[src/rtl/op_dispatch.sv]
// Registered opcode dispatcher: valid/ready opcode in, held one-hot unit enable out.
// Optional build macro OP_DISPATCH_ILLEGAL_TRAP_EN makes an illegal opcode set a sticky err that blocks intake.
module op_dispatch #(
    parameter int SEL_W   = 4,
    parameter int NUM_OPS = 16,
    parameter int LAT_W   = 3
) (
    input  logic               clk,
    input  logic               rst_n,
    input  logic               in_valid,
    output logic               in_ready,
    input  logic [SEL_W-1:0]   op_sel,
    input  logic [LAT_W-1:0]   op_lat,
    input  logic               clr_err,
    output logic [NUM_OPS-1:0] en,
    output logic [SEL_W-1:0]   op_cur,
    output logic               busy,
    output logic               done,
    output logic               illegal,
    output logic               err
);

    typedef enum logic {
        IDLE   = 1'b0,
        ACTIVE = 1'b1
    } state_t;

    state_t             state_q, state_d;
    logic [LAT_W-1:0]   cnt_q, cnt_d;
    logic [SEL_W-1:0]   op_cur_q, op_cur_d;
    logic [NUM_OPS-1:0] en_q, en_d;
    logic               illegal_q, illegal_d;
    logic               err_q, err_d;

    logic [NUM_OPS-1:0] onehot_sel;
    logic               op_legal;
    logic               accept;
    logic               last_cycle;

    genvar gi;
    generate
        for (gi = 0; gi < NUM_OPS; gi++) begin : g_onehot
            assign onehot_sel[gi] = (op_sel == SEL_W'(gi));
        end
    endgenerate

    assign op_legal   = 32'(op_sel) < NUM_OPS;
    assign last_cycle = (cnt_q == '0);
    assign in_ready   = ((state_q == IDLE) || last_cycle) && !err_q;
    assign accept     = in_valid && in_ready;

    always_comb begin
        state_d   = state_q;
        cnt_d     = cnt_q;
        op_cur_d  = op_cur_q;
        en_d      = en_q;
        illegal_d = accept && !op_legal;
`ifdef OP_DISPATCH_ILLEGAL_TRAP_EN
        // Clear wins over a simultaneous illegal accept.
        err_d = clr_err ? 1'b0 : (err_q || (accept && !op_legal));
`else
        err_d = 1'b0;
`endif

        case (state_q)
            IDLE: begin
                if (accept && op_legal) begin
                    state_d  = ACTIVE;
                    cnt_d    = op_lat;
                    op_cur_d = op_sel;
                    en_d     = onehot_sel;
                end
            end
            ACTIVE: begin
                if (!last_cycle) begin
                    cnt_d = cnt_q - LAT_W'(1);
                end else if (accept && op_legal) begin
                    // Reload on the final cycle so the enable switches with no idle gap.
                    cnt_d    = op_lat;
                    op_cur_d = op_sel;
                    en_d     = onehot_sel;
                end else begin
                    state_d  = IDLE;
                    cnt_d    = '0;
                    op_cur_d = '0;
                    en_d     = '0;
                end
            end
            default: begin
                state_d  = IDLE;
                cnt_d    = '0;
                op_cur_d = '0;
                en_d     = '0;
            end
        endcase
    end

    always_ff @(posedge clk or negedge rst_n) begin
        if (!rst_n) begin
            state_q   <= IDLE;
            cnt_q     <= '0;
            op_cur_q  <= '0;
            en_q      <= '0;
            illegal_q <= 1'b0;
            err_q     <= 1'b0;
        end else begin
            state_q   <= state_d;
            cnt_q     <= cnt_d;
            op_cur_q  <= op_cur_d;
            en_q      <= en_d;
            illegal_q <= illegal_d;
            err_q     <= err_d;
        end
    end

`ifndef OP_DISPATCH_ILLEGAL_TRAP_EN
    logic unused_clr_err;
    assign unused_clr_err = clr_err;
`endif

    assign en      = en_q;
    assign op_cur  = op_cur_q;
    assign busy    = (state_q == ACTIVE);
    assign done    = (state_q == ACTIVE) && last_cycle;
    assign illegal = illegal_q;
    assign err     = err_q;

endmodule

[config.mk]
export PLATFORM = ihp-sg13g2
export DESIGN_NAME = op_dispatch
export DESIGN_NICKNAME = d
export VERILOG_FILES = /design/src/rtl/op_dispatch.sv
export SDC_FILE = /design/constraint.sdc
export NUM_CORES = 1
export LEC_CHECK = 0
export BUFFER_PORTS_ARGS = -buffer_cell sg13g2_buf_2
export CORE_MARGIN = 30
export CORE_UTILIZATION = 29
export DETAILED_ROUTE_END_ITERATION = 8
export SLEW_MARGIN = 20
export SYNTH_ARGS = -nofsm -noshare
export SYNTH_HDL_FRONTEND = slang
export SYNTH_SLANG_ARGS = --single-unit
export TNS_END_PERCENT = 10
[constraint.sdc]
create_clock -name clk -period 1.1 [get_ports clk]
set_clock_uncertainty 0.05 [all_clocks]
set_input_delay 0.11 -clock clk [delete_from_list [all_inputs] [get_ports clk]]
set_output_delay 0.11 -clock clk [all_outputs]
set_load 0.05 [all_outputs]
## Yosys cells after proc, flatten, opt, wreduce, memory -nomap -nowiden

Cells that the tools add are included.
W data, S select, Z words.

- Bits in latches: 0
- Output and inout bits: 25
- Input port bits: 11
- Bits in writable memories: 0
- Word-level logic and storage cells: 44
- Bits in read-only memories: 0
- Register bits: 24
- Memories: 0

- $mul: 0
- Divide/modulo/power cells: 0
- Reduce and logical (&&, ||, !) cells: 6
- Shifts and indexed selects: 0
- Mux-type cells: 15
- Equality and inequality tests: 17
- Magnitude comparators: 0
- Bitwise logic cells: 1
- Add/sub/neg operators: 1

Operator list:

| operator | number |
|---|---|
| $mux W16 | 3 |
| $eq A4 B4 Y1 const B | 8 |
| $pmux W16 S2 | 1 |
| $eq A4 B3 Y1 const B | 4 |
| $mux W4 | 3 |
| $mux W3 | 3 |
| $eq A4 B2 Y1 const B | 2 |
| $pmux W4 S2 | 1 |
| $pmux W3 S2 | 1 |
| $eq A4 B1 Y1 const B | 1 |
| $logic_not A4 Y1 | 1 |
| $logic_not A3 Y1 | 1 |
| $sub A3 B1 Y3 const B | 1 |
| $logic_and A1 B1 Y1 | 2 |
| $mux W1 | 2 |
| $ne A2 B1 Y1 const B | 1 |
| $ne A2 B2 Y1 const B | 1 |
| $pmux W1 S2 | 1 |
| $reduce_and A2 Y1 | 1 |
| $logic_or A1 B1 Y1 | 1 |
| $not A1 Y1 | 1 |

## Longest topological paths before layout

Gate-level depths: netlist (run 1).

- Word-level depth: 6
- Mapped depth: 5
- Depth with buffers taken out: 3

## Least setup slack after synthesis (run 1)

OpenSTA, ideal clock, no wires.

- Kind: reg-to-output
- Start: reg state_q (netlist: busy)
- End: out done
- Cell stages (with the launch flop): 4
- Path buffers: 1
- Path slack: -0.098 ns
- Data required time: 0.940 ns
- Data arrival time: 1.038 ns
- Cells stage by stage: dfrbpq_1 -> inv_1 -> buf_2 -> nor2_1

- Word-level cells in the longest chain between the ends: 1

RTL lines:

| what | RTL line | source |
|---|---|---|
| start, declared | 28 | `state_t state_q, state_d;` |
| start signal, assigned | 107 | `state_q <= state_d;` |
| $logic_and A1 B1 Y1 | 124 | `assign done = (state_q == ACTIVE) && last_cycle;` |
| end, declared | 18 | `output logic done,` |

Every way passes these cells.

## Final worst setup path (run 1)

- Start: reg cnt_q[0]
- End: out done

- Word-level cells in the longest chain between the ends: 2

RTL lines:

| what | RTL line | source |
|---|---|---|
| start, declared | 29 | `logic [LAT_W-1:0] cnt_q, cnt_d;` |
| start signal, assigned | 108 | `cnt_q <= cnt_d;` |
| $logic_not A3 Y1 | 48 | `assign last_cycle = (cnt_q == '0);` |
| $logic_and A1 B1 Y1 | 124 |  |

Every way passes these cells.

==> impl_results.rst, run 1 <==
.. list-table::
   :header-rows: 1

   * - Metric
     - Value
   * - Maximum number of pins on one net before global-route repair
     - 9
   * - Worst hold slack across all endpoints
     - 0.0963 ns
   * - HPWL reported at the end of detailed placement
     - between 4000 and 5000 um
   * - Worst r2r dst
     - en[12]
   * - P per Cell Area
     - about 1200 nW/um2
   * - DR vias/cell
     - 6.11
   * - Clock transition at the registers of the reported paths
     - 0.04 ns
   * - Area contributors post-synth
     - dfrbpq_1, a21o_1, a221oi_1
   * - Count of endpoints failing hold in the final timing report
     - 0
   * - Number of I/O port buffers
     - 32
   * - Worst setup timing slack at the placement stage
     - just over 0.09 ns
   * - Outcome
     - complete, no violations
   * - Vias in the first global route
     - 1179
   * - Required time at the endpoint of the critical path
     - 0.94 ns
   * - X dimension of the die
     - 151 um
   * - Number of max-fanout violations in the final report
     - 0
   * - Crit-path max FO
     - 6
   * - Max-slew violation total from the final report
     - 0
   * - Fraction of the yosys area taken by sequential cells
     - 49.1%
   * - Synthesized netlist cell count
     - 141
   * - Final setup violating endpoints
     - 0
   * - Number of buffers added by the clock tree synthesis step
     - 5
   * - Number of design rule violations left after detail routing
     - 0
   * - Leading post-synthesis cells by instance count
     - dfrbpq_1, a21o_1, inv_1
   * - Arrival time at the worst endpoint
     - 0.88 ns
   * - Biggest area consumer among synthesized cells
     - dfrbpq_1
   * - Wire length of the first global-routing pass
     - 7670 um
   * - Area enclosed by the die boundary
     - 22800 um2
   * - Count of different cell masters after synthesis
     - 25
   * - R2R depth
     - 4
   * - GR Overflow Total
     - 0
   * - Number of antenna violations at the first check in global routing
     - 0
   * - Worst min-delay path category
     - primary input to async pin
   * - Nature of the critical path endpoint
     - output pin
   * - Fraction of final layout cells with drive strength greater than 1
     - 27.1%
   * - Most frequently used cell type in the post-synthesis netlist
     - dfrbpq_1
   * - Total wire length after detailed routing
     - 5260 um
   * - Final worst slack
     - 0.0616 ns
   * - Floorplan row count
     - 23
   * - Share of the clock period used by the worst path after layout
     - 94.4%
   * - Clock tree from TritonCTS
     - built
   * - H-tree depth
     - 2
   * - Synth-to-layout area growth
     - 17.4%
   * - Slew of the pin with the lowest slew margin
     - approximately 0.22 ns
   * - Buffer depth of the longest clock path
     - 2
   * - Clock insertion delay at the later pin of the skew report
     - 0.19 ns
   * - Detailed-route wire length per cell
     - 28.0 um
   * - Tapcells
     - 0
   * - Global-route total usage across every layer
     - under 10%
   * - Worst r2r src
     - busy
   * - Flip-flop and latch count after synthesis
     - 24
   * - Final Util
     - 35.9%
   * - Drt first-iter violations
     - 46
   * - Initial core utilization
     - 30.6%
   * - RSZ-0062 raised after global routing
     - false
   * - Flip-flop cell with the highest count after synthesis
     - dfrbpq_1
   * - Count of placed standard cells in the final layout, fillers left out
     - about 190
   * - Static leakage
     - 324 nW
   * - Kind of start point of the critical path
     - register
   * - Netlist area before placement
     - around 2400 um2
   * - Final antenna-violating net count
     - 0
   * - Post-Route Setup TNS
     - 0 ns
   * - Via count of the routed design
     - 1149
   * - Final period demand of the worst path
     - 1.04 ns
   * - Placed cell count
     - 183
   * - Number of max-cap violations
     - 0
   * - Ports
     - 36
   * - VDD IR-drop max
     - approximately 0.0096 V
   * - Synthesized area per cell
     - 17.0 um2
   * - Number of buffers inserted by hold repair at cts
     - 0
   * - Die Ht
     - 151 um
   * - Net count reported at finish
     - 201
   * - Number of sinks driven by the clock tree
     - 24
   * - Fraction of post-synthesis cell area in the top cell type by area
     - about half
   * - Root Driver
     - buf_4
   * - Antenna diode instance count
     - 0
   * - Gpl congestion
     - 0.494
   * - Placeable core area
     - 7850 um2
   * - Synthesis warning total
     - 1
   * - Crit path kind
     - register to output pin
   * - Iteration count of the initial detailed-routing pass
     - 4
   * - Max-slew headroom at the worst pin
     - about nine tenths
   * - Setup slack on the worst flop-to-flop path
     - about 0.070 ns
   * - Peak Freq
     - slightly below 1 GHz
## worst max path at each step
stage	depth (start not counted)	end	startpoint
6_report	4	done	cnt_q[0]
2_1_floorplan	4	en[8]	busy
3_3_place_gp	4	en[15]	busy
5_1_grt	4	done	cnt_q[0]
4_1_cts	4	done	cnt_q[1]
3_5_place_dp	4	en[12]	busy
## routing by layer
layer,vias up,global-route usage [%],wire (um)
Metal1,621,-,-
Metal4,0,0,105
Metal3,22,5.18,2380
Metal5,-,0,0
Metal2,506,7.76,2770
## critical path, cell delays in order, from the launching register on
cell,delay (ns)
dfrbpq_2,0.21
or3_1,0.18
buf_2,0.11
nor2_2,0.07
buf_8,0.10
## logic make-up (layout without fill, tap and decap cells)
family	count (synthesis)	count (layout)	share of synthesized area, %
AOI/OAI and AO/OA	51	51	26.6
buffers and inverters	31	77	10.7
DFF	24	24	49.1
other	1	2	0.303
and+or+nand+nor	34	34	13.3
## metrics by stage
stage | instance area [um2] | power [W]
3_3_place_gp | 2720 | 0.00300
2_1_floorplan | 2410 | 0.00270
3_5_place_dp | 2720 | 0.00303
5_1_grt | 2810 | 0.00355
6_report | 2810 | 0.00337
4_1_cts | 2800 | 0.00340
## registers in the layout, summed over array words and instances (netlist names)
register / count
en: 16
cnt_q: 3
busy: 1
op_cur: 4
## what timing repair did
action                                  CTS  global route
setup buffers                             0             0
resized for setup                         3             2
endpoints found under the setup margin    1             1
pin swaps                                 0             0
## where the power goes
part	internal (W)	total, W	switching, W
registers	0.00152	0.00163	0.000106
clock network	0.000167	0.000341	0.000173
logic	0.000450	0.00140	0.000952
total	0.00214	0.00337	0.00123
## cell type report
type / count / area [um2]
Timing Repair Buffer: 53 / 481
Inverter: 19 / 105
Multi-Input combinational cell: 85 / 962
Clock buffer: 5 / 72.6
Sequential cell: 24 / 1180
Fill cell: 524 / 5030
Tie cell: 2 / 14.5
## cells in the final DEF (no fill, tap or decap)
| cell | Yosys | final |
|---|---|---|
| a21o_1 | 22 | 22 |
| a21oi_1 | 6 | 6 |
| a221oi_1 | 17 | 17 |
| a22oi_1 | 2 | 2 |
| buf_1 | 4 | 16 |
| buf_2 | 4 | 35 |
| buf_4 | 1 | 5 |
| buf_8 | 3 | 2 |
| dfrbpq_1 | 24 | 22 |
| dfrbpq_2 | 0 | 2 |
| inv_1 | 18 | 18 |
| inv_2 | 1 | 1 |
| nand2_1 | 7 | 7 |
| nand2_2 | 2 | 2 |
| nand2b_1 | 2 | 2 |
| nand2b_2 | 1 | 1 |
| nor2_2 | 1 | 2 |
| nor2b_1 | 1 | 1 |
| nor2b_2 | 1 | 1 |
| nor3_1 | 12 | 12 |
| nor4_1 | 4 | 4 |
| o21ai_1 | 4 | 4 |
| or2_1 | 1 | 1 |
| or3_1 | 1 | 1 |
| tielo | 1 | 2 |
(Power assumes the default switching activity.)
==> inputs of run 2 (changes only) <==
--- a/config.mk
+++ b/config.mk
@@ -7,8 +7,9 @@
 export LEC_CHECK = 0
 export BUFFER_PORTS_ARGS = -buffer_cell sg13g2_buf_2
 export CORE_MARGIN = 30
-export CORE_UTILIZATION = 29
+export CORE_UTILIZATION = 45
 export DETAILED_ROUTE_END_ITERATION = 8
+export PLACE_DENSITY = 0.7
 export SLEW_MARGIN = 20
 export SYNTH_ARGS = -nofsm -noshare
 export SYNTH_HDL_FRONTEND = slang
==> impl_results.rst, run 2 (same netlist as run 1, synthesis figures left out) <==
.. list-table::
   :header-rows: 1

   * - Metric
     - Value
   * - Switching power of the nets
     - 0.00127 W (+2.7%)
   * - Number of max-fanout violations in the final report
     - 0 (unchanged)
   * - Maximum number of pins on one net before global-route repair
     - 9 (unchanged)
   * - Crit-path max FO
     - 6 (unchanged)
   * - Number of I/O port buffers
     - 32 (unchanged)
   * - Fraction of final layout cells with drive strength greater than 1
     - 25.9% (-1.2 points)
   * - Final period demand of the worst path
     - 1.06 ns (+0.0179 ns)
   * - Global-route total usage across every layer
     - 4.11% (+0.95 points)
   * - Antenna diode instance count
     - 0 (unchanged)
   * - Net count reported at finish
     - 202 (+0.50%)
   * - Wire length of the first global-routing pass
     - 7930 um (+3.4%)
   * - Total wire length after detailed routing
     - 5350 um (+1.7%)
   * - Drt first-iter violations
     - 97 (+110%)
   * - Crit path launch
     - cnt_q[1]
   * - Buffer depth of the longest clock path
     - 2 (unchanged)
   * - Flip-flop count of the largest register, all copies and words added
     - 16 (unchanged)
   * - Root Driver
     - buf_4
   * - Post-Route Setup TNS
     - 0 ns (unchanged)
   * - Arrival time at the worst endpoint
     - 0.90 ns (+0.02 ns)
   * - Finished Cell Area
     - 2810 um2 (unchanged)
   * - Clock network fraction of design power
     - 9.9% (-0.2 points)
   * - Number of antenna violations at the first check in global routing
     - 0 (unchanged)
   * - Post-place instance area
     - 2730 um2 (+0.13%)
   * - Floorplan row count
     - 19 (-17%)
   * - Area enclosed by the die boundary
     - 17700 um2 (-22%)
   * - Worst r2r dst
     - en[9]
   * - Crit path kind
     - register to output pin
   * - R2R depth
     - 5 (+1)
   * - Via count of the routed design
     - 1229 (+7.0%)
   * - DR vias/cell
     - 6.50 (+6.4%)
   * - Number of design rule violations left after detail routing
     - 0 (unchanged)
   * - HPWL reported at the end of detailed placement
     - 4270 um (-0.96%)
   * - Worst r2r src
     - cnt_q[1]
   * - GR Overflow Total
     - 0 (unchanged)
   * - Max-slew violation total from the final report
     - 0 (unchanged)
   * - Die Ht
     - 133 um (-12%)
   * - Design internal power
     - 0.00218 W (+1.9%)
   * - Tapcells
     - 0 (unchanged)
   * - Number of sinks driven by the clock tree
     - 24 (unchanged)
   * - Setup slack on the worst flop-to-flop path
     - 0.08 ns (about the same)
   * - Nature of the critical path endpoint
     - output pin
   * - Clock tree from TritonCTS
     - built
   * - Top metal layer carrying routed signals
     - Metal4
   * - Slew of the pin with the lowest slew margin
     - 0.237 ns (+0.0217 ns)
   * - P per Cell Area
     - 1220 nW/um2 (+2.2%)
   * - Setup crit end
     - done
   * - Outcome
     - complete, no violations
   * - Final antenna-violating net count
     - 0 (unchanged)
   * - Clock transition at the registers of the reported paths
     - 0.04 ns (about the same)
   * - Proportion of power drawn by flip-flops and latches
     - 47.2% (-1.1 points)
   * - Required time at the endpoint of the critical path
     - 0.94 ns (about the same)
   * - Ports
     - 36 (unchanged)
   * - Sequential cell area in the final layout
     - 1180 um2 (-0.15%)
   * - Gpl congestion
     - 0.510 (+3.3%)
   * - Metal4 routed WL
     - 267 um (+150%)
   * - Iteration count of the initial detailed-routing pass
     - 4 (unchanged)
   * - Final setup violating endpoints
     - 0 (unchanged)
   * - Peak Freq
     - 0.947 GHz (-1.7%)
   * - Number of filler cells placed in the layout
     - 309 (-41%)
   * - Kind of start point of the critical path
     - register
   * - Area of the multi-input gates
     - 962 um2 (unchanged)
   * - Vias in the first global route
     - 1187 (+0.68%)
   * - Most common cell after layout, fill and taps aside
     - buf_2
   * - X dimension of the die
     - 133 um (-12%)
   * - RSZ-0062 raised after global routing
     - false
   * - Count of endpoints failing hold in the final timing report
     - 0 (unchanged)
   * - Number of buffers inserted by hold repair at cts
     - 0 (unchanged)
   * - Placeable core area
     - 5210 um2 (-34%)
   * - Share of the clock period used by the worst path after layout
     - 96.0% (+1.6 points)
   * - Initial core utilization
     - 46.0% (+15 points)
   * - Static leakage
     - 161 nW (-50%)
   * - Max-slew headroom at the worst pin
     - 90.6% (-0.87 points)
   * - Total routed wire length on the Metal2 layer
     - 2820 um (+1.6%)
   * - Share of power burned in combinational logic
     - 42.8% (+1.2 points)
   * - Number of buffers added by the clock tree synthesis step
     - 5 (unchanged)
   * - VDD IR-drop max
     - 0.00932 V (-2.5%)
   * - H-tree depth
     - 2 (unchanged)
   * - Synth-to-layout area growth
     - 17.4% (unchanged)
   * - Commonest cells after routing, fill and taps aside
     - buf_2, dfrbpq_1, a21o_1
   * - Number of max-cap violations
     - 0 (unchanged)
   * - Worst min-delay path category
     - primary input to register
   * - Clock insertion delay at the later pin of the skew report
     - 0.19 ns (about the same)
   * - Sw frac
     - 36.7% (+0.19 points)
   * - Length of routed Metal3 wiring
     - 2270 um (-4.9%)
   * - Detailed-route wire length per cell
     - 28.3 um (+1.1%)
-- run 2: cell count changes in the layout (fill, tap and decap cells not counted), sizes merged --
cell,before,now
buf,58,59
-- run 2: through the flow --
| stage | total power (W) | utilization, % | hold WS, ns | worst slack, ns | cells |
|---|---|---|---|---|---|
| global placement | 0.00304 | 52.4 | 0.249 | 0.175 | 183 |
| global route | 0.00361 | 54.1 | 0.0884 | 0.00204 | 189 |
| finish | 0.00345 | 54.1 | 0.0929 | 0.0437 | 189 |
| detailed placement | 0.00309 | 52.4 | 0.261 | 0.128 | 183 |
| floorplan | 0.00270 | - | 0.157 | 0.00470 | 142 |
| CTS | 0.00347 | 54.0 | 0.0862 | 0.00677 | 189 |
-- run 2: worst min-delay path by stage --
stage	startpoint	end	slack (ns)	cells after the start
floorplan	rst_n	busy	0.16	0
global placement	op_cur[0]	op_cur[0]	0.25	1
detailed placement	op_cur[3]	op_cur[3]	0.26	1
CTS	op_lat[2]	cnt_q[2]	0.09	4
global route	rst_n	en[1]	0.09	1
finish	op_lat[2]	cnt_q[2]	0.09	4
-- run 2: area by class of cell --
cell class | count | share of cell area [%]
tie | 2 | 0.516
multi-input combinational | 85 | 34.2
sequential | 24 | 41.8
inverter | 19 | 3.74
clock buffer | 5 | 2.58
timing repair buffer | 54 | 17.2
-- run 2: power groups by stage --
stage          sequential (W)  combinational (W)  clock [W]
2_1_floorplan         0.00192           0.000783          0
3_3_place_gp          0.00163            0.00141          0
3_5_place_dp          0.00164            0.00145          0
4_1_cts               0.00163            0.00149   0.000355
5_1_grt               0.00165            0.00159   0.000376
6_report              0.00163            0.00148   0.000343
-- run 2: timing repair --
item                                    4_1_cts  5_1_grt
resized for setup                             2        1
setup buffers                                 1        0
pin swaps                                     0        0
endpoints found under the setup margin        2        1
-- run 2: worst max-delay path, cell delays in order (launching register included) --
cell      delay (ns)
dfrbpq_1        0.22
or3_1           0.18
buf_2           0.12
nor2_2          0.05
buf_4           0.13
-- run 2: routing by layer --
layer   global-route usage (%)  vias up
Metal2                    10.8      555
Metal5                       0        -
Metal4                       0        0
Metal3                    6.21       52
Metal1                       -      622
==> inputs of run 3 (changes only) <==
--- a/config.mk
+++ b/config.mk
@@ -9,7 +9,7 @@
 export CORE_MARGIN = 30
 export CORE_UTILIZATION = 45
 export DETAILED_ROUTE_END_ITERATION = 8
-export PLACE_DENSITY = 0.7
+export PLACE_DENSITY = 0.75
 export SLEW_MARGIN = 20
 export SYNTH_ARGS = -nofsm -noshare
 export SYNTH_HDL_FRONTEND = slang
==> impl_results.rst, run 3 (same netlist as run 1, synthesis figures left out) <==
.. list-table::
   :header-rows: 1

   * - Metric
     - Value
   * - Outcome
     - complete, no violations
   * - Maximum number of pins on one net before global-route repair
     - 9 (unchanged)
   * - Final period demand of the worst path
     - 1.04 ns (-0.0167 ns)
   * - Iteration count of the initial detailed-routing pass
     - 4 (unchanged)
   * - Cells along the critical path
     - or3_1, nand2_2, buf_4, buf_8
   * - Worst setup timing slack at the placement stage
     - 0.0926 ns (-0.0357 ns)
   * - Post-Route Setup TNS
     - 0 ns (unchanged)
   * - Max-slew headroom at the worst pin
     - 90.8% (+0.29 points)
   * - Clock tree from TritonCTS
     - built
   * - Count of placed standard cells in the final layout, fillers left out
     - 187 (-1.1%)
   * - Peak-usage layer in the global routing report
     - Metal2
   * - Final antenna-violating net count
     - 0 (unchanged)
   * - Number of design rule violations left after detail routing
     - 0 (unchanged)
   * - Global routing usage on Metal2
     - 11.3% (+0.52 points)
   * - Clock transition at the registers of the reported paths
     - 0.04 ns (about the same)
   * - Cell at the slowest stage of the critical path
     - dfrbpq_2
   * - Most common cell after layout, fill and taps aside
     - buf_2
   * - Worst min-delay path category
     - primary input to async pin
   * - Nature of the critical path endpoint
     - output pin
   * - Number of max-cap violations
     - 0 (unchanged)
   * - Peak Freq
     - 0.962 GHz (+1.6%)
   * - GR Overflow Total
     - 0 (unchanged)
   * - Final Util
     - 54.0% (about the same)
   * - Buffer depth of the longest clock path
     - 2 (unchanged)
   * - Arrival time at the worst endpoint
     - 0.88 ns (-0.02 ns)
   * - Total wire length after detailed routing
     - 5280 um (-1.4%)
   * - Number of sinks driven by the clock tree
     - 24 (unchanged)
   * - Drt first-iter violations
     - 93 (-4.1%)
   * - Placeable core area
     - 5210 um2 (unchanged)
   * - Antenna diode instance count
     - 0 (unchanged)
   * - DR vias/cell
     - 6.51 (+0.16%)
   * - Delay of the slowest critical-path stage
     - 0.22 ns (about the same)
   * - Final worst slack
     - 0.0604 ns (+0.0167 ns)
   * - Max-slew violation total from the final report
     - 0 (unchanged)
   * - Wire length of the first global-routing pass
     - 8070 um (+1.8%)
   * - Commonest cells after routing, fill and taps aside
     - buf_2, a21o_1, dfrbpq_1
   * - Worst r2r src
     - busy
   * - Static leakage
     - 160 nW (-0.30%)
   * - H-tree depth
     - 2 (unchanged)
   * - Gpl congestion
     - 0.494 (-3.0%)
   * - Number of max-fanout violations in the final report
     - 0 (unchanged)
   * - X dimension of the die
     - 133 um (unchanged)
   * - Net count reported at finish
     - 200 (-0.99%)
   * - Via count of the routed design
     - 1218 (-0.90%)
   * - Flip-flop count of the largest register, all copies and words added
     - 16 (unchanged)
   * - Area enclosed by the die boundary
     - 17700 um2 (unchanged)
   * - Number of buffers inserted by hold repair at cts
     - 0 (unchanged)
   * - Kind of start point of the critical path
     - register
   * - HPWL reported at the end of detailed placement
     - 4240 um (-0.56%)
   * - Initial core utilization
     - 46.0% (unchanged)
   * - Synth-to-layout area growth
     - 17.3% (about the same)
   * - Vias in the first global route
     - 1206 (+1.6%)
   * - Placed cell count
     - 182 (-0.55%)
   * - P per Cell Area
     - 1230 nW/um2 (+0.79%)
   * - Crit path launch
     - cnt_q[0]
   * - Clock insertion delay at the later pin of the skew report
     - 0.19 ns (about the same)
   * - RSZ-0062 raised after global routing
     - false
   * - Die Ht
     - 133 um (unchanged)
   * - Fraction of final layout cells with drive strength greater than 1
     - 27.3% (+1.3 points)
   * - Number of buffers added by the clock tree synthesis step
     - 5 (unchanged)
   * - Share of the clock period used by the worst path after layout
     - 94.5% (-1.5 points)
   * - VDD IR-drop max
     - 0.0125 V (+34%)
   * - Slew of the pin with the lowest slew margin
     - 0.229 ns (-0.00730 ns)
   * - Floorplan row count
     - 19 (unchanged)
   * - Crit-path max FO
     - 8 (+2)
   * - Tapcells
     - 0 (unchanged)
   * - Final setup violating endpoints
     - 0 (unchanged)
   * - Ports
     - 36 (unchanged)
   * - Global-route total usage across every layer
     - 4.19% (+0.085 points)
   * - Detailed-route wire length per cell
     - 28.2 um (-0.33%)
   * - Root Driver
     - buf_4
   * - Crit path kind
     - register to output pin
   * - Final Power
     - 0.00347 W (+0.73%)
   * - Metal4 GRT Util
     - 0% (unchanged)
   * - Metal3 capacity usage during global routing
     - 6.11% (-0.10 points)
   * - Count of endpoints failing hold in the final timing report
     - 0 (unchanged)
   * - Number of I/O port buffers
     - 32 (unchanged)
   * - Number of antenna violations at the first check in global routing
     - 0 (unchanged)
   * - Required time at the endpoint of the critical path
     - 0.94 ns (about the same)
-- run 3: through the flow --
stage                     cell area [um2]  hold WS, ns
after floorplan                      2410        0.157
after global placement               2700        0.251
after detailed placement             2700        0.252
after CTS                            2800       0.0880
after global routing                 2810       0.0866
final                                2810       0.0904
-- run 3: final timing paths --
path,end,slack (ns),cells after the start
max in group asynchronous,en[1],0.61,2
min,en[8],0.09,1
min in group clk,cnt_q[0],0.09,3
min reg2reg,op_cur[3],0.26,1
max,in_ready,0.06,4
max reg2reg,en[7],0.11,4
-- run 3: repair_timing --
action	CTS	global route
gates resized for setup	6	4
endpoints found under the setup margin	2	3
cloned	0	0
setup buffers	0	0
-- run 3: metal layers --
metal | up-vias | share of wire [%] | wire [um]
Metal2 | 571 | 54 | 2870
Metal1 | 615 | - | -
Metal5 | - | 0 | 0
Metal3 | 32 | 42 | 2230
Metal4 | 0 | 3.5 | 183
-- run 3: area by class of cell --
class                           count  area (um2)
Timing Repair Buffer               52         479
Tie cell                            2        14.5
Fill cell                         319        2390
Sequential cell                    24        1180
Inverter                           19         105
Multi-Input combinational cell     85         962
Clock buffer                        5        72.6
-- run 3: worst max-delay path, delay by kind of cell, from the launching register on --
| kind | cells | cell delay [ns] |
|---|---|---|
| AND/OR/NAND/NOR | 2 | 0.24 |
| flip-flops | 1 | 0.22 |
| buffers and inverters | 2 | 0.23 |
-- run 3: power breakdown --
| part | switching [W] | internal [W] |
|---|---|---|
| sequential | 0.000107 | 0.00152 |
| clock | 0.000184 | 0.000168 |
| combinational | 0.000987 | 0.000504 |
